<file path="src/rtl/tap_pkg.sv">
// Shared TAP definitions: state codes, instruction opcodes, DR select and IR capture pattern.
package tap_pkg;

  typedef enum logic [3:0] {
    S_EX2_DR = 4'h0,
    S_EX1_DR = 4'h1,
    S_SH_DR  = 4'h2,
    S_PA_DR  = 4'h3,
    S_SEL_IR = 4'h4,
    S_UPD_DR = 4'h5,
    S_CAP_DR = 4'h6,
    S_SEL_DR = 4'h7,
    S_EX2_IR = 4'h8,
    S_EX1_IR = 4'h9,
    S_SH_IR  = 4'hA,
    S_PA_IR  = 4'hB,
    S_RTI    = 4'hC,
    S_UPD_IR = 4'hD,
    S_CAP_IR = 4'hE,
    S_TLR    = 4'hF
  } tap_state_e;

  typedef enum logic [1:0] {
    DR_BYPASS,
    DR_IDCODE,
    DR_USER
  } dr_sel_e;

  // Opcodes are truncated to the IR width at the point of use.
  localparam logic [31:0] OP_BYPASS      = 32'hFFFF_FFFF;
  localparam logic [31:0] OP_IDCODE      = 32'd1;
  localparam logic [31:0] OP_USER        = 32'd2;
  localparam logic [1:0]  CAP_IR_PATTERN = 2'b01;

endpackage

</file>
<file path="src/rtl/tap_fsm.sv">
// IEEE 1149.1 TAP state machine with decoded capture/shift/update strobes.
module tap_fsm
  import tap_pkg::*;
(
  input  logic       clk_i,
  input  logic       rst_ni,
  input  logic       tms_i,
  output tap_state_e state_o,
  output logic       tlr_next_o,
  output logic       capture_dr_o,
  output logic       shift_dr_o,
  output logic       update_dr_o,
  output logic       capture_ir_o,
  output logic       shift_ir_o,
  output logic       update_ir_o
);

  tap_state_e state_q, state_d;

  always_ff @(posedge clk_i or negedge rst_ni) begin
    if (!rst_ni) state_q <= S_TLR;
    else         state_q <= state_d;
  end

  always_comb begin
    state_d = state_q;
    unique case (state_q)
      S_TLR:    state_d = tms_i ? S_TLR    : S_RTI;
      S_RTI:    state_d = tms_i ? S_SEL_DR : S_RTI;
      S_SEL_DR: state_d = tms_i ? S_SEL_IR : S_CAP_DR;
      S_CAP_DR: state_d = tms_i ? S_EX1_DR : S_SH_DR;
      S_SH_DR:  state_d = tms_i ? S_EX1_DR : S_SH_DR;
      S_EX1_DR: state_d = tms_i ? S_UPD_DR : S_PA_DR;
      S_PA_DR:  state_d = tms_i ? S_EX2_DR : S_PA_DR;
      S_EX2_DR: state_d = tms_i ? S_UPD_DR : S_SH_DR;
      S_UPD_DR: state_d = tms_i ? S_SEL_DR : S_RTI;
      S_SEL_IR: state_d = tms_i ? S_TLR    : S_CAP_IR;
      S_CAP_IR: state_d = tms_i ? S_EX1_IR : S_SH_IR;
      S_SH_IR:  state_d = tms_i ? S_EX1_IR : S_SH_IR;
      S_EX1_IR: state_d = tms_i ? S_UPD_IR : S_PA_IR;
      S_PA_IR:  state_d = tms_i ? S_EX2_IR : S_PA_IR;
      S_EX2_IR: state_d = tms_i ? S_UPD_IR : S_SH_IR;
      S_UPD_IR: state_d = tms_i ? S_SEL_DR : S_RTI;
      default:  state_d = S_TLR;
    endcase
  end

  assign state_o      = state_q;
  assign tlr_next_o   = (state_d == S_TLR);
  assign capture_dr_o = (state_q == S_CAP_DR);
  assign shift_dr_o   = (state_q == S_SH_DR);
  assign update_dr_o  = (state_q == S_UPD_DR);
  assign capture_ir_o = (state_q == S_CAP_IR);
  assign shift_ir_o   = (state_q == S_SH_IR);
  assign update_ir_o  = (state_q == S_UPD_IR);

endmodule

</file>
<file path="src/rtl/tap_ctrl_param.sv">
// Parameterised JTAG TAP controller: IR, BYPASS, IDCODE and a user data register.
module tap_ctrl_param
  import tap_pkg::*;
#(
  parameter int          IR_WIDTH = 4,
  parameter int          DR_WIDTH = 8,
  parameter logic [31:0] IDCODE   = 32'h1000_0001
) (
  input  logic                GCLK_Pad,
  input  logic                TRST_Pad,
  input  logic                TMS_Pad,
  input  logic                TDI_Pad,
  output logic                TDO_Pad,
  output logic                state_obs0_Pad,
  output logic                state_obs1_Pad,
  output logic                state_obs2_Pad,
  output logic                state_obs3_Pad,
  output logic [IR_WIDTH-1:0] ir_q,
  output logic [DR_WIDTH-1:0] user_dr_q,
  output logic                user_upd
);

  tap_state_e state;
  logic tlr_next, cap_dr, sh_dr, upd_dr, cap_ir, sh_ir, upd_ir;

  tap_fsm u_fsm (
    .clk_i        (GCLK_Pad),
    .rst_ni       (TRST_Pad),
    .tms_i        (TMS_Pad),
    .state_o      (state),
    .tlr_next_o   (tlr_next),
    .capture_dr_o (cap_dr),
    .shift_dr_o   (sh_dr),
    .update_dr_o  (upd_dr),
    .capture_ir_o (cap_ir),
    .shift_ir_o   (sh_ir),
    .update_ir_o  (upd_ir)
  );

  logic [IR_WIDTH-1:0] ir_sr_q, ir_sr_d, ir_d;
  logic                byp_q, byp_d;
  logic [31:0]         id_sr_q, id_sr_d;
  logic [DR_WIDTH-1:0] usr_sr_q, usr_sr_d, user_dr_d;
  logic                user_upd_d;
  dr_sel_e             dr_sel;

  always_comb begin
    dr_sel = DR_BYPASS;
    if (ir_q == IR_WIDTH'(OP_BYPASS))      dr_sel = DR_BYPASS;
    else if (ir_q == IR_WIDTH'(OP_IDCODE)) dr_sel = DR_IDCODE;
    else if (ir_q == IR_WIDTH'(OP_USER))   dr_sel = DR_USER;
  end

  always_comb begin
    ir_sr_d    = ir_sr_q;
    byp_d      = byp_q;
    id_sr_d    = id_sr_q;
    usr_sr_d   = usr_sr_q;
    ir_d       = ir_q;
    user_dr_d  = user_dr_q;
    user_upd_d = 1'b0;

    if (cap_ir)     ir_sr_d = IR_WIDTH'(CAP_IR_PATTERN);
    else if (sh_ir) ir_sr_d = {TDI_Pad, ir_sr_q[IR_WIDTH-1:1]};

    // Looking at the next state keeps ir_q at IDCODE for every cycle spent in TLR.
    if (tlr_next)    ir_d = IR_WIDTH'(OP_IDCODE);
    else if (upd_ir) ir_d = ir_sr_q;

    if (cap_dr) begin
      unique case (dr_sel)
        DR_IDCODE: id_sr_d  = IDCODE;
        DR_USER:   usr_sr_d = user_dr_q;
        default:   byp_d    = 1'b0;
      endcase
    end else if (sh_dr) begin
      unique case (dr_sel)
        DR_IDCODE: id_sr_d  = {TDI_Pad, id_sr_q[31:1]};
        DR_USER:   usr_sr_d = DR_WIDTH'({TDI_Pad, usr_sr_q} >> 1);
        default:   byp_d    = TDI_Pad;
      endcase
    end

    if (upd_dr && dr_sel == DR_USER) begin
      user_dr_d  = usr_sr_q;
      user_upd_d = 1'b1;
    end
  end

  always_ff @(posedge GCLK_Pad or negedge TRST_Pad) begin
    if (!TRST_Pad) begin
      ir_sr_q   <= '0;
      byp_q     <= 1'b0;
      id_sr_q   <= '0;
      usr_sr_q  <= '0;
      ir_q      <= IR_WIDTH'(OP_IDCODE);
      user_dr_q <= '0;
      user_upd  <= 1'b0;
    end else begin
      ir_sr_q   <= ir_sr_d;
      byp_q     <= byp_d;
      id_sr_q   <= id_sr_d;
      usr_sr_q  <= usr_sr_d;
      ir_q      <= ir_d;
      user_dr_q <= user_dr_d;
      user_upd  <= user_upd_d;
    end
  end

  always_comb begin
    TDO_Pad = 1'b0;
    if (sh_ir) begin
      TDO_Pad = ir_sr_q[0];
    end else if (sh_dr) begin
      unique case (dr_sel)
        DR_IDCODE: TDO_Pad = id_sr_q[0];
        DR_USER:   TDO_Pad = usr_sr_q[0];
        default:   TDO_Pad = byp_q;
      endcase
    end
  end

  assign state_obs0_Pad = state[0];
  assign state_obs1_Pad = state[1];
  assign state_obs2_Pad = state[2];
  assign state_obs3_Pad = state[3];

endmodule

</file>
<file path="config.mk">
export PLATFORM = asap7
export DESIGN_NAME = tap_ctrl_param
export DESIGN_NICKNAME = d
export VERILOG_FILES = /design/src/rtl/tap_pkg.sv /design/src/rtl/tap_fsm.sv /design/src/rtl/tap_ctrl_param.sv
export SDC_FILE = /design/constraint.sdc
export NUM_CORES = 1
export LEC_CHECK = 0
export BUFFER_PORTS_ARGS = -buffer_cell BUFx4_ASAP7_75t_R
export CAP_MARGIN = 10
export CORE_ASPECT_RATIO = 1.2
export CORE_UTILIZATION = 40
export CORNER = BC
export DETAILED_ROUTE_END_ITERATION = 6
export PLACE_DENSITY = 0.7
export SKIP_CTS_REPAIR_TIMING = 1
export SLEW_MARGIN = 30
export SYNTH_ARGS = -nofsm -noshare
export SYNTH_HDL_FRONTEND = slang
export SYNTH_SLANG_ARGS = --single-unit
</file>
<file path="constraint.sdc">
# times in ps, capacitances in fF
create_clock -name GCLK_Pad -period 190 [get_ports GCLK_Pad]
set_input_delay 38 -clock GCLK_Pad [delete_from_list [all_inputs] [get_ports GCLK_Pad]]
set_output_delay 38 -clock GCLK_Pad [all_outputs]
set_load 3 [all_outputs]
</file>
<file path="asap7_excerpts/config.mk">
# Some lines of asap7/config.mk
# The design's config.mk overrides what is set with ?=.
export DONT_USE_CELLS          = *x1p*_ASAP7* *xp*_ASAP7*
export DONT_USE_CELLS          += SDF* ICG*
export PLACE_DENSITY ?= 0.60
export MIN_ROUTING_LAYER       ?= M2
export MIN_CLK_ROUTING_LAYER   ?= M4
export MAX_ROUTING_LAYER       ?= M7
</file>
<file path="asap7_excerpts/tech.lef">
# Some lines of asap7/lef/asap7_tech_1x_201209.lef
LAYER M1
  TYPE ROUTING ;
  DIRECTION VERTICAL ;
  PITCH 0.036 ;
  WIDTH 0.018 ;
END M1
LAYER M2
  TYPE ROUTING ;
  DIRECTION HORIZONTAL ;
  WIDTH 0.018 ;
  PITCH 0.045 0.036 ;
END M2
LAYER M3
  TYPE ROUTING ;
  DIRECTION VERTICAL ;
  PITCH 0.036 ;
  WIDTH 0.018 ;
END M3
LAYER M4
  TYPE ROUTING ;
  DIRECTION HORIZONTAL ;
  PITCH 0.048 ;
  WIDTH 0.024 ;
END M4
LAYER M5
  TYPE ROUTING ;
  DIRECTION VERTICAL ;
  PITCH 0.048 ;
  WIDTH 0.024 ;
END M5
LAYER M6
  TYPE ROUTING ;
  DIRECTION HORIZONTAL ;
  PITCH 0.064 ;
  WIDTH 0.032 ;
END M6
LAYER M7
  TYPE ROUTING ;
  DIRECTION VERTICAL ;
  PITCH 0.064 ;
  WIDTH 0.032 ;
  TYPE ROUTING ;
  DIRECTION VERTICAL ;
END M7
# Some lines of asap7/lef/asap7sc7p5t_28_R_1x_220121a.lef
SITE asap7sc7p5t
  CLASS CORE ;
  SIZE 0.054 BY 0.270 ;
END asap7sc7p5t
</file>
<file path="asap7_excerpts/setRC.tcl">
# Some lines of asap7/setRC.tcl
# kohm/um and fF/um, for estimates until the routed wires are extracted.
set_layer_rc -layer M2 -resistance 4.62311E-02 -capacitance 1.84542E-01
set_layer_rc -layer M3 -resistance 3.63251E-02 -capacitance 1.53955E-01
set_layer_rc -layer M4 -resistance 2.03083E-02 -capacitance 1.89434E-01
set_layer_rc -layer M5 -resistance 1.93005E-02 -capacitance 1.71593E-01
set_layer_rc -layer M6 -resistance 1.18619E-02 -capacitance 1.76146E-01
set_layer_rc -layer M7 -resistance 1.25311E-02 -capacitance 1.47030E-01
set_wire_rc -signal -resistance 3.23151E-02 -capacitance 1.73323E-01
set_wire_rc -clock -resistance 5.13971E-02 -capacitance 1.44549E-01
</file>
<file path="asap7_excerpts/cells.lib">
/* Parts of the Liberty data used for synthesis and timing (excerpt, values as in the source). It
   holds, for a selection of cell families, the type with the most total area after synthesis (run
   1). Some cells of the worst setup path after synthesis (run 1) are included. Delay tables are
   given for some arcs of that path, cut to the rows and columns near its slews and loads. Where
   several tables fit an arc's edges, the slowest sets its delay; tables that set no delay on this
   path are left out. All files have the units and conditions of the first. Other cells, attributes
   and tables are omitted. */
/* asap7/lib/NLDM/asap7sc7p5t_AO_RVT_FF_nldm_211120.lib.gz */
library (asap7sc7p5t_AO_RVT_FF_nldm_211120) {
  delay_model : table_lookup;
  capacitive_load_unit (1,ff);
  leakage_power_unit : "1pW";
  time_unit : "1ps";
  voltage_unit : "1V";
  nom_temperature : 0;
  nom_voltage : 0.77;
  operating_conditions (PVT_0P77V_0C) {
    process : 1;
    temperature : 0;
    voltage : 0.77;
  }
  lu_table_template (delay_template_7x7_x1) {
    variable_1 : input_net_transition;
    variable_2 : total_output_net_capacitance;
  }
  cell (AO21x2_ASAP7_75t_R) {
    area : 0.10206;
    leakage_power () {
      value : 117.924;
    }
    pin (Y) {
      direction : output;
      function : "(A1 * A2) + (B)";
      timing () {
        related_pin : "B";
        timing_sense : positive_unate;
        timing_type : combinational;
        when : "(!A1 * A2)";
        cell_rise (delay_template_7x7_x1) {
          index_1 ("10, 20");
          index_2 ("1.44, 2.88, 5.76");
          values ( \
            "13.3961, 15.6574, 19.7166", \
            "15.9764, 18.2653, 22.3374" \
          );
        }
      }
    }
    pin (A1) {
      direction : input;
      capacitance : 0.619635;
    }
    pin (A2) {
      direction : input;
      capacitance : 0.635558;
    }
    pin (B) {
      direction : input;
      capacitance : 0.635811;
    }
  }
}
/* asap7/lib/NLDM/asap7sc7p5t_INVBUF_RVT_FF_nldm_220122.lib.gz */
library (asap7sc7p5t_INVBUF_RVT_FF_nldm_211120) {
  lu_table_template (delay_template_7x7_x1) {
    variable_1 : input_net_transition;
    variable_2 : total_output_net_capacitance;
  }
  cell (BUFx3_ASAP7_75t_R) {
    area : 0.08748;
    pin (Y) {
      direction : output;
      function : "A";
      timing () {
        related_pin : "A";
        timing_sense : positive_unate;
        timing_type : combinational;
        cell_rise (delay_template_7x7_x1) {
          index_1 ("10, 20, 40");
          index_2 ("5.76, 11.52, 23.04");
          values ( \
            "17.6644, 22.9715, 33.2555", \
            "20.3944, 25.6585, 35.9459", \
            "24.0605, 29.4169, 39.6587" \
          );
        }
      }
    }
    pin (A) {
      direction : input;
      capacitance : 0.693513;
    }
  }
  cell (INVx1_ASAP7_75t_R) {
    area : 0.04374;
    leakage_power () {
      value : 32.6162;
    }
    pin (Y) {
      direction : output;
      function : "!A";
    }
    pin (A) {
      direction : input;
      capacitance : 0.683716;
    }
  }
  cell (INVx3_ASAP7_75t_R) {
    area : 0.0729;
    pin (Y) {
      direction : output;
      function : "!A";
      timing () {
        related_pin : "A";
        timing_sense : negative_unate;
        timing_type : combinational;
        cell_rise (delay_template_7x7_x1) {
          index_1 ("20, 40, 80");
          index_2 ("2.88, 5.76, 11.52");
          values ( \
            "9.47072, 13.0249, 18.538", \
            "12.661, 17.4437, 24.6843", \
            "17.0005, 23.4641, 32.9358" \
          );
        }
      }
    }
    pin (A) {
      direction : input;
      capacitance : 1.95945;
    }
  }
}
/* asap7/lib/NLDM/asap7sc7p5t_SIMPLE_RVT_FF_nldm_211120.lib.gz */
library (asap7sc7p5t_SIMPLE_RVT_FF_nldm_250407) {
  lu_table_template (delay_template_7x7) {
    variable_1 : input_net_transition;
    variable_2 : total_output_net_capacitance;
  }
  cell (AND4x1_ASAP7_75t_R) {
    area : 0.10206;
    cell_leakage_power : 60.849;
    leakage_power () {
      value : 60.849;
    }
    pin (Y) {
      direction : output;
      function : "(A * B * C * D)";
      timing () {
        related_pin : "D";
        timing_sense : positive_unate;
        timing_type : combinational;
        cell_rise (delay_template_7x7) {
          index_1 ("10, 20");
          index_2 ("0.72, 1.44");
          values ( \
            "22.1376, 25.022", \
            "23.1777, 26.0617" \
          );
        }
      }
    }
    pin (A) {
      direction : input;
      capacitance : 0.65759;
    }
    pin (B) {
      direction : input;
      capacitance : 0.613859;
    }
    pin (C) {
      direction : input;
      capacitance : 0.612111;
    }
    pin (D) {
      direction : input;
      capacitance : 0.630056;
    }
  }
}
/* asap7/lib/NLDM/asap7sc7p5t_SEQ_RVT_FF_nldm_220123.lib */
library (asap7sc7p5t_SEQ_RVT_FF_nldm_220123) {
  cell (DFFASRHQNx1_ASAP7_75t_R) {
    area : 0.37908;
    leakage_power () {
      value : 190.671;
    }
    pin (QN) {
      direction : output;
      function : "IQN";
    }
    pin (CLK) {
      direction : input;
      capacitance : 0.503152;
    }
    pin (D) {
      direction : input;
      capacitance : 0.623429;
    }
    pin (RESETN) {
      direction : input;
      capacitance : 0.802909;
    }
    pin (SETN) {
      direction : input;
      capacitance : 1.16446;
    }
    ff (IQN,IQNN) {
      clear : "!SETN";
      clocked_on : "CLK";
      next_state : "!D";
      preset : "!RESETN";
    }
  }
}
</file>
== After elaboration in Yosys (flattened, before gate mapping) ==
Cells that the tools add are included.

* Eq/ne operators: 23
* Mux-type cells: 36
* Reductions and logical operators: 12

{| class="wikitable"
|+ Operators by type and width
! kind !! count
|-
| $mux W32 || 4
|-
| $pmux W4 S12 || 1
|-
| $eq A4 B4 Y1 const B || 10
|-
| $mux W8 || 4
|-
| $mux W4 || 5
|-
| $mux W2 || 9
|-
| $eq A4 B3 Y1 const B || 4
|-
| $eq A4 B2 Y1 const B || 3
|-
| $mux W3 || 4
|-
| $eq A4 B1 Y1 const B || 2
|-
| $mux W1 || 8
|-
| $reduce_bool A2 Y1 || 3
|-
| $reduce_or A2 Y1 || 3
|-
| $logic_not A4 Y1 || 1
|-
| $ne A2 B2 Y1 const B || 2
|-
| $reduce_and A2 Y1 || 2
|-
| $reduce_and A3 Y1 || 1
|-
| $reduce_or A3 Y1 || 1
|-
| $eq A2 B1 Y1 const B || 1
|-
| $eq A2 B2 Y1 const B || 1
|-
| $pmux W1 S2 || 1
|-
| $logic_and A1 B1 Y1 || 1
|}

* Bits in registers: 62
* Input bits: 4
* Output and inout port bits: 18
* Logic and storage cells: 79

== Longest topological paths before layout ==
Gate-level depths: netlist (run 1).

* Depth in word-level cells: 9
* Mapped depth: 7
* Depth with buffers taken out: 4

== By module ==
From an unflattened synthesis (run 1), not the netlist that was laid out.

* Cell total of the unflattened synthesis: 283
* Area total of the unflattened synthesis: 45.154 µm²

{| class="wikitable"
|+ By module, submodules not included
! module !! instances !! cells each !! area an instance (µm²) !! sequential area each (µm²)
|-
| tap_ctrl_param || 1 || 241 || 40.051 || 21.987
|-
| tap_fsm || 1 || 42 || 5.103 || 1.516
|}

== Worst setup path before layout (run 1) ==
Ideal clock, no wire load.

* Kind: register to register
* Start point: register ir_q[0]
* End point: register id_sr_q[3]
* Setup time: 14.6 ps
* Data arrival time: 164.3 ps
* Data required time: 175.4 ps
* Slack: 11.1 ps
* Cell stages (with the launch flop): 6
* Path buffers: 1
* Period minus slack after synthesis: 178.9 ps
* Path through: DFFASRHQNx1 INVx3 AND3x1 BUFx3 AND4x1 AO21x2

* Word-level cells in the longest chain between the ends: 6
* Elaborated cells between the ends (all ways): 8
* Those cells by class: eq/ne (4); mux (3); reduce/logical (1)

{| class="wikitable"
|+ Ends and longest elaborated chain
! what !! RTL line !! RTL
|-
| start, declared || tap_ctrl_param.sv:18 || <nowiki>output logic [IR_WIDTH-1:0] ir_q,</nowiki>
|-
| start signal, assigned || tap_ctrl_param.sv:96 || <nowiki>ir_q <= IR_WIDTH'(OP_IDCODE);</nowiki>
|-
| start signal, assigned || tap_ctrl_param.sv:104 || <nowiki>ir_q <= ir_d;</nowiki>
|-
| $eq A4 B2 Y1 || tap_ctrl_param.sv:51 || <nowiki>else if (ir_q == IR_WIDTH'(OP_USER)) dr_sel = DR_USER;</nowiki>
|-
| $mux W2 || tap_ctrl_param.sv:51 ||
|-
| $mux W2 || tap_ctrl_param.sv:50 || <nowiki>else if (ir_q == IR_WIDTH'(OP_IDCODE)) dr_sel = DR_IDCODE;</nowiki>
|-
| $mux W2 (*) || tap_ctrl_param.sv:49 || <nowiki>if (ir_q == IR_WIDTH'(OP_BYPASS)) dr_sel = DR_BYPASS;</nowiki>
|-
| $eq A2 B1 Y1 (*) || tap_ctrl_param.sv:71, tap_ctrl_param.sv:77 ||
|-
| $reduce_and A2 Y1 (no source line) (*) || - ||
|-
| end signal, assigned || tap_ctrl_param.sv:102 || <nowiki>id_sr_q <= id_sr_d;</nowiki>
|-
| end, declared || tap_ctrl_param.sv:42 || <nowiki>logic [31:0] id_sr_q, id_sr_d;</nowiki>
|}

Every way passes the cells marked *; elsewhere a longest branch is shown, timed or not.
A chain may end at the register's enable or synchronous reset.

== Final worst setup path (run 1) ==
* Start point: register u_fsm.state_q[2], in the netlist u_fsm.state_o[2]
* End point: output port TDO_Pad

* Word-level cells in the longest chain between the ends: 3
* Elaborated cells between the ends (all ways): 4
* Those cells by class: eq/ne (2); mux (2)

{| class="wikitable"
|+ Ends and longest elaborated chain
! what !! RTL line !! RTL
|-
| start, declared || tap_fsm.sv:18 || <nowiki>tap_state_e state_q, state_d;</nowiki>
|-
| start signal, assigned || tap_fsm.sv:22 || <nowiki>else state_q <= state_d;</nowiki>
|-
| $eq A4 B2 Y1 || tap_fsm.sv:51 || <nowiki>assign shift_dr_o = (state_q == S_SH_DR);</nowiki>
|-
| $mux W1 || tap_ctrl_param.sv:114 || <nowiki>end else if (sh_dr) begin</nowiki>
|-
| $mux W1 (*) || tap_ctrl_param.sv:112 || <nowiki>if (sh_ir) begin</nowiki>
|-
| end, declared || tap_ctrl_param.sv:13 || <nowiki>output logic TDO_Pad,</nowiki>
|}

Marked as above.

== Cells and area after synthesis (run 1), for the excerpt's cell types ==
{| class="wikitable"
|+ Cells by type
! library cell !! count !! area (µm²)
|-
| DFFASRHQNx1 || 62 || 23.503
|-
| AND4x1 || 33 || 3.368
|-
| AO21x2 || 29 || 2.960
|-
| INVx1 || 50 || 2.187
|-
| BUFx3 || 3 || 0.262
|-
| INVx3 || 1 || 0.073
|-
| other types (23) || 133 || 13.399
|-
| total || 311 || 45.752
|}

== Cell delays on the worst setup path before layout (run 1) ==
Ideal clock, no wire load.

* Kind: register to register
* Launch clock arrival: 0.0 ps

{| class="wikitable"
|+ Arcs
! library cell !! pins !! transitions !! input transition (ps) !! fanout !! load (fF) !! arc delay (ps)
|-
| DFFASRHQNx1 || CLK -> QN || rise -> fall || 0.0 || 6 || 6.31 || 56.4
|-
| INVx3 || A -> Y || fall -> rise || 43.0 || 3 || 4.26 || 15.3
|-
| AND3x1 || A -> Y || rise -> rise || 18.6 || 6 || 5.56 || 34.0
|-
| BUFx3 || A -> Y || rise -> rise || 37.0 || 10 || 6.30 || 24.0
|-
| AND4x1 || D -> Y || rise -> rise || 16.4 || 1 || 0.63 || 22.4
|-
| AO21x2 || B -> Y || rise -> rise || 10.0 || 1 || 0.62 || 12.1
|}

* Data arrival time: 164.3 ps
* Data required time: 175.4 ps
* Slack: 11.1 ps

==> results.yml, run 1 <==
global_routing:
  track_usage: 0.06590
  grt_pass1_wl_um: 1394
  first_global_vias: 2937
  grt_max_degree: 45
  grt_overflow_total: 0
cells_and_area:
  drive_gt1_frac: 0.2910
  final_cell_area_um2: 54.98
  fin_util: 0.4872
  regArea_um2: 23.50
  multiInputGateArea_um2: 17.41
  final_nets: 409
  fillers: 591
  diodes: 0
  stdcell_count: 495
  area_delta_synth_final_pct: 20.17
worst_setup_path:
  path_class: "flip-flop to output port"
  cpMostUsedCell: "BUFx6f"
  cp.required_ps: 152
  cp_slowest_cell: "DFFASRHQNx1"
  crit_path_cell_trace: "BUFx6f -> OA211x2 -> BUFx6f"
  cpPeakStageDelay_ps: 52
  crit_fanout: 44
  arrival_ps: 200
  worst_setup_path_end_kind: "output port"
  start_kind: "flip-flop"
die:
  die_h_um: 13.72
  die_w_um: 11.76
  start_util: 0.4054
  coreArea_um2: 112.8
  design.die.area_um2: 161.3
  io_pins: 22
  row_count: 43
synth:
  yosys_most_used_dff: "DFFASRHQNx1"
  synth_area_leaders: "DFFASRHQNx1 51%, AND4x1 7.4%, AO21x2 6.5%"
  ys_warn_count: 1
  synth.cell_area_um2: 45.75
  async_reset_ff_frac: 1.000
  synth.ff_latch_count: 62
  syn_inst: 311
  yosysTopAreaCellShare: 0.5137
  yosysTopAreaCell: "DFFASRHQNx1"
  synthTopCellsByCount: "62 x DFFASRHQNx1, 50 x INVx1, 33 x AND4x1"
  synth.distinct_cells: 29
  yosysSeqAreaShare: 0.5137
  syn_area_per_cell_um2: 0.1471
  synth.most_common_cell: "DFFASRHQNx1"
sta:
  slew_headroom: 0.7246
  tightestPinTransition_ps: 88.13
  slew_violations: 0
  whs_ps: 4.488
  worst_slack_ps: -47.54
  fin_skew_ps: 2.702
  fin_crit_ps: 237.5
  rsz0062_at_grt: "yes"
  finalHoldViolations: 0
  fin_crit_sh: 1.250
  fmax_ghz: 4.210
  setup_viol: 2
routing:
  wl_m4_um: 60
  drc: 0
  routed_wl_um: 810
  ant_nets: 0
  wl_per_cell_um: 1.636
  drt_iter0_markers: 117
  wl_m2_um: 324
  wl_m3_um: 409
  drt_pass1_iterations: 4
  vias: 3106
  viasPerCell: 6.275
power_and_ir_drop:
  power.switching_uw: 750.1
  p_int_uw: 1133
  pwr-share-clk: 0.212
  vdd_drop_max_mv: 13.58
  leakagePower_uw: 0.02670
  switching_share: 0.3983
  seqPwrFrac: 0.333
  p_comb_frac: 0.455
  p_per_area_nw_per_um2: 34250
clocking:
  clk_path_buf_depth: 2
  clock-sinks: 62
  clkSlewWorstSetupHoldPaths_ps: 16
  tritoncts: "built"
  root_buffer: "BUFx4"
  htreeDepth: 3
  cts_buffers: 9
  clkLatencyLatePin_ps: 46
place:
  dpl_worst_slack_ps: 4.288
  gp_congestion: 0.5238
  dpl_cell_area_um2: 52.55
  placedCellCount: 474
  port_buffers: 21
  dp_hpwl_um: 551
outcome:
  failed_checks: "setup timing"
  status: "finished, violations left"
job:
  timing.max_cap.violations: 0
min_path:
  hp-class: "input port to async pin"
cells in the final DEF (no fill, tap or decap), drive strengths merged, types with 9 or more instances in the layout:
master / count
DFFASRHQN: 62
AND4: 33
TIEHI: 62
AND3: 26
BUF: 57
AND2: 13
NAND2: 9
INV: 57
AO21: 47
AOI21: 19
worst max-delay path, delay by kind of cell (launching register included):
family,cells,cell delay (ps)
buf+inv,2,40
compound gates,1,46
flops,1,52
power groups by stage:
| stage | Sequential (uW) | Clock (uW) | Combinational (uW) |
|---|---|---|---|
| after global routing | 637 | 419 | 900 |
| after global placement | 638 | 0 | 814 |
| after CTS | 631 | 402 | 821 |
| after detailed placement | 640 | 0 | 820 |
| final | 627 | 398 | 857 |
| after floorplan | 621 | 0 | 677 |
final cells by class:
| cell class | count | area share |
|---|---|---|
| Sequential cell | 62 | 0.4275 |
| Multi-Input combinational cell | 171 | 0.3166 |
| Timing Repair Buffer | 44 | 0.08168 |
| Tie cell | 62 | 0.04932 |
| Inverter | 55 | 0.04667 |
| Tap cell | 86 | 0.04561 |
| Clock buffer | 13 | 0.02970 |
| Clock inverter | 2 | 0.002917 |
flip-flops by register name (all words and copies together), names as in the netlist:
signal	count
user_upd	1
ir_q	4
u_fsm.state_o	4
byp_q	1
usr_sr_q	8
ir_sr_q	4
id_sr_q	32
user_dr_q	8
worst paths after layout:
kind	startpoint	to	slack, ps	cells past startpoint
max	u_fsm.state_o[2]$_DFF_PN1_	TDO_Pad	-48	3
min	TRST_Pad	id_sr_q[19]$_DFFE_PN0P_	4	1
max reg2reg	ir_q[2]$_DFFE_PN0P_	id_sr_q[3]$_DFFE_PN0P_	8	5
min reg2reg	user_dr_q[0]$_DFFE_PN0P_	user_dr_q[0]$_DFFE_PN0P_	40	1
max in group asynchronous	TRST_Pad	usr_sr_q[6]$_DFFE_PN0P_	125	2
min in group GCLK_Pad	TMS_Pad	u_fsm.state_o[0]$_DFF_PN1_	13	2
kinds of logic (layout without fill, tap and decap cells):
logic type / Yosys count / in the layout / synth area share
AO/OA/AOI/OAI: 79 / 79 / 0.1839
AND/OR/NAND/NOR: 91 / 91 / 0.1918
XOR/XNOR: 1 / 1 / 0.003505
flip-flops: 62 / 62 / 0.5137
other: 1 / 62 / 0.0009560
buffers and inverters: 77 / 114 / 0.1061
stage by stage:
step | total power, uW | TNS (ps)
4_1_cts | 1854 | -72.04
2_1_floorplan | 1298 | 0
3_5_place_dp | 1459 | 0
3_3_place_gp | 1452 | 0
6_report | 1883 | -67.04
5_1_grt | 1956 | -74.24
layer usage:
metal / global-route usage / part of all wire / vias up
M2: 0.1540 / 0.40 / 1769
M1: - / - / 1172
M7: 0 / 0 / -
M5: 0.02027 / 0.020 / 0
M6: 0 / 0 / 0
M4: 0.01985 / 0.074 / 27
M3: 0.1294 / 0.50 / 138
Note: power is estimated with default switching activity, not from simulation.
==> run 2: changes to the inputs <==
==> constraint.sdc (replaced) <==
# times in ps, capacitances in fF
create_clock -name GCLK_Pad -period 190 [get_ports GCLK_Pad]
set_input_delay 9.5 -clock GCLK_Pad [delete_from_list [all_inputs] [get_ports GCLK_Pad]]
set_output_delay 9.5 -clock GCLK_Pad [all_outputs]
set_load 3 [all_outputs]
==> run 2 against run 1 <==
Compared with the run above: the run still ends with setup timing unresolved; design area grew 0.11%; total power shrank 1.5%; worst setup slack gained 36 ps; clock skew grew 0.45 ps; critical path type unchanged; largest power group unchanged; highest routed layer unchanged.
==> results.yml, run 2 (same netlist as run 1, synthesis figures left out) <==
sta:
  setup_tns_ps: -11.78
  setup_viol: 1
  slew_violations: 0
  fin_skew_ps: 3.153
  worst_slack_ps: -11.78
  fin_crit_sh: 1.062
  fin_crit_ps: 201.8
  fmax_ghz: 4.956
  tightestPinTransition_ps: 155.8
  whs_ps: 6.847
  slew_headroom: 0.5131
  finalHoldViolations: 0
  rsz0062_at_grt: "yes"
worst_setup_path:
  crit_path_start: "u_fsm.state_o[2]$_DFF_PN1_"
  crit_family: "flip-flops"
  cp.required_ps: 181
  r2r-start: "ir_q[0]$_DFFE_PN1P_"
  cpPeakStageDelay_ps: 55
  worst_setup_path_end_kind: "output port"
  start_kind: "flip-flop"
  path_buf_inv: 2
  crit_fanout: 47
  cp_slowest_cell: "DFFASRHQNx1"
  arrival_ps: 192
  path_class: "flip-flop to output port"
  crit_path_cell_trace: "BUFx10 -> OA211x2 -> BUFx6f"
die:
  row_count: 43
  io_pins: 22
  coreArea_um2: 112.8
  die_h_um: 13.72
  start_util: 0.4054
  design.die.area_um2: 161.3
  die_w_um: 11.76
cells_and_area:
  final_nets: 412
  reg_top3: "id_sr_q (32), user_dr_q (8), usr_sr_q (8)"
  area_delta_synth_final_pct: 20.30
  stdcell_count: 497
  diodes: 0
  drive_gt1_frac: 0.2944
  mostFrequentLayoutCells: "62 x DFFASRHQNx1, 62 x TIEHIx1, 50 x INVx1"
  largest_reg_flops: 32
  fillers: 590
  regMostFlops: "id_sr_q"
place:
  port_buffers: 21
  gp_congestion: 0.5420
  dp_hpwl_um: 527.9
  placedCellCount: 469
routing:
  drt_pass1_iterations: 5
  drc: 0
  ant_nets: 0
  wl_per_cell_um: 1.662
  drt_iter0_markers: 116
  viasPerCell: 6.247
  vias: 3105
  routed_wl_um: 826
min_path:
  hp-start: "TDI_Pad"
  hp-class: "input port to flip-flop"
global_routing:
  grt_overflow_total: 0
  grt_max_degree: 51
  first_global_vias: 2840
  grt_pass1_wl_um: 1340
  track_usage: 0.06298
power_and_ir_drop:
  pwr-share-clk: 0.205
  p_comb_frac: 0.457
  power.switching_uw: 733.0
  power.total_uw: 1855
  switching_share: 0.3952
  p_per_area_nw_per_um2: 33700
  seqPwrFrac: 0.338
  leakagePower_uw: 0.02646
  p_int_uw: 1122
  vdd_drop_max_mv: 13.53
clocking:
  clk_path_buf_depth: 2
  htreeDepth: 3
  clkSlewWorstSetupHoldPaths_ps: 14
  root_buffer: "BUFx4"
  cts_buffers: 9
  tritoncts: "built"
  clkLatencyLatePin_ps: 46
  clock-sinks: 62
outcome:
  status: "finished, violations left"
  failed_checks: "setup timing"
job:
  timing.max_cap.violations: 0
## run 2: changes by cell type in the layout (fill, tap and decap cells not counted), sizes merged
cell	change
BUF	+4
INV	-2
## run 2: metal layers
metal / global-route usage / vias to the layer above / wire length [um] / share of wire
M3: 0.1246 / 157 / 428 / 0.52
M2: 0.1467 / 1748 / 319 / 0.39
M4: 0.01558 / 23 / 60 / 0.073
M6: 0 / 0 / 0 / 0
M7: 0 / - / 0 / 0
M5: 0.02202 / 0 / 18 / 0.022
M1: - / 1177 / - / -
## run 2: worst register-to-register path, delay by kind of cell, from the launching register on
family,cells,stage delay [ps]
and+or+nand+nor,2,60
buffers and inverters,3,52
AOI/OAI and AO/OA,1,13
DFF,1,52
## run 2: cell type report
class	instances	area (um^2)	area share
Inverter	55	2.552	0.04636
Multi-Input combinational cell	171	17.41	0.3163
Tie cell	62	2.712	0.04927
Timing Repair Buffer	47	4.651	0.08450
Clock buffer	14	1.706	0.03099
Sequential cell	62	23.50	0.4270
Tap cell	86	2.508	0.04556
## run 2: metrics by stage
step                      worst slack (ps)  utilization  area [um^2]
after floorplan                      11.10            -        48.42
after global placement               13.71       0.4612        52.05
after detailed placement             13.54       0.4612        52.05
after CTS                           -24.98       0.4764        53.76
after global routing                -18.12       0.4877        55.04
final                               -11.78       0.4877        55.04
## run 2: path summary, 6_finish.rpt
path                                               to  slack (ps)  depth (start not counted)
hold / removal                      byp_q$_DFFE_PN0P_           7                          4
hold reg to reg              user_dr_q[0]$_DFFE_PN0P_          40                          1
setup reg to reg              id_sr_q[12]$_DFFE_PN0P_         0.2                          6
min in group asynchronous  u_fsm.state_o[0]$_DFF_PN1_          10                          5
setup / recovery                              TDO_Pad         -12                          3
max in group asynchronous     usr_sr_q[2]$_DFFE_PN0P_          95                          6
## run 2: power groups by stage
stage / combinational (uW) / clock [uW] / sequential [uW]
after floorplan: 677 / 0 / 621
after global placement: 794 / 0 / 639
after detailed placement: 800 / 0 / 640
after CTS: 802 / 385 / 631
after global routing: 889 / 400 / 634
final: 847 / 381 / 627
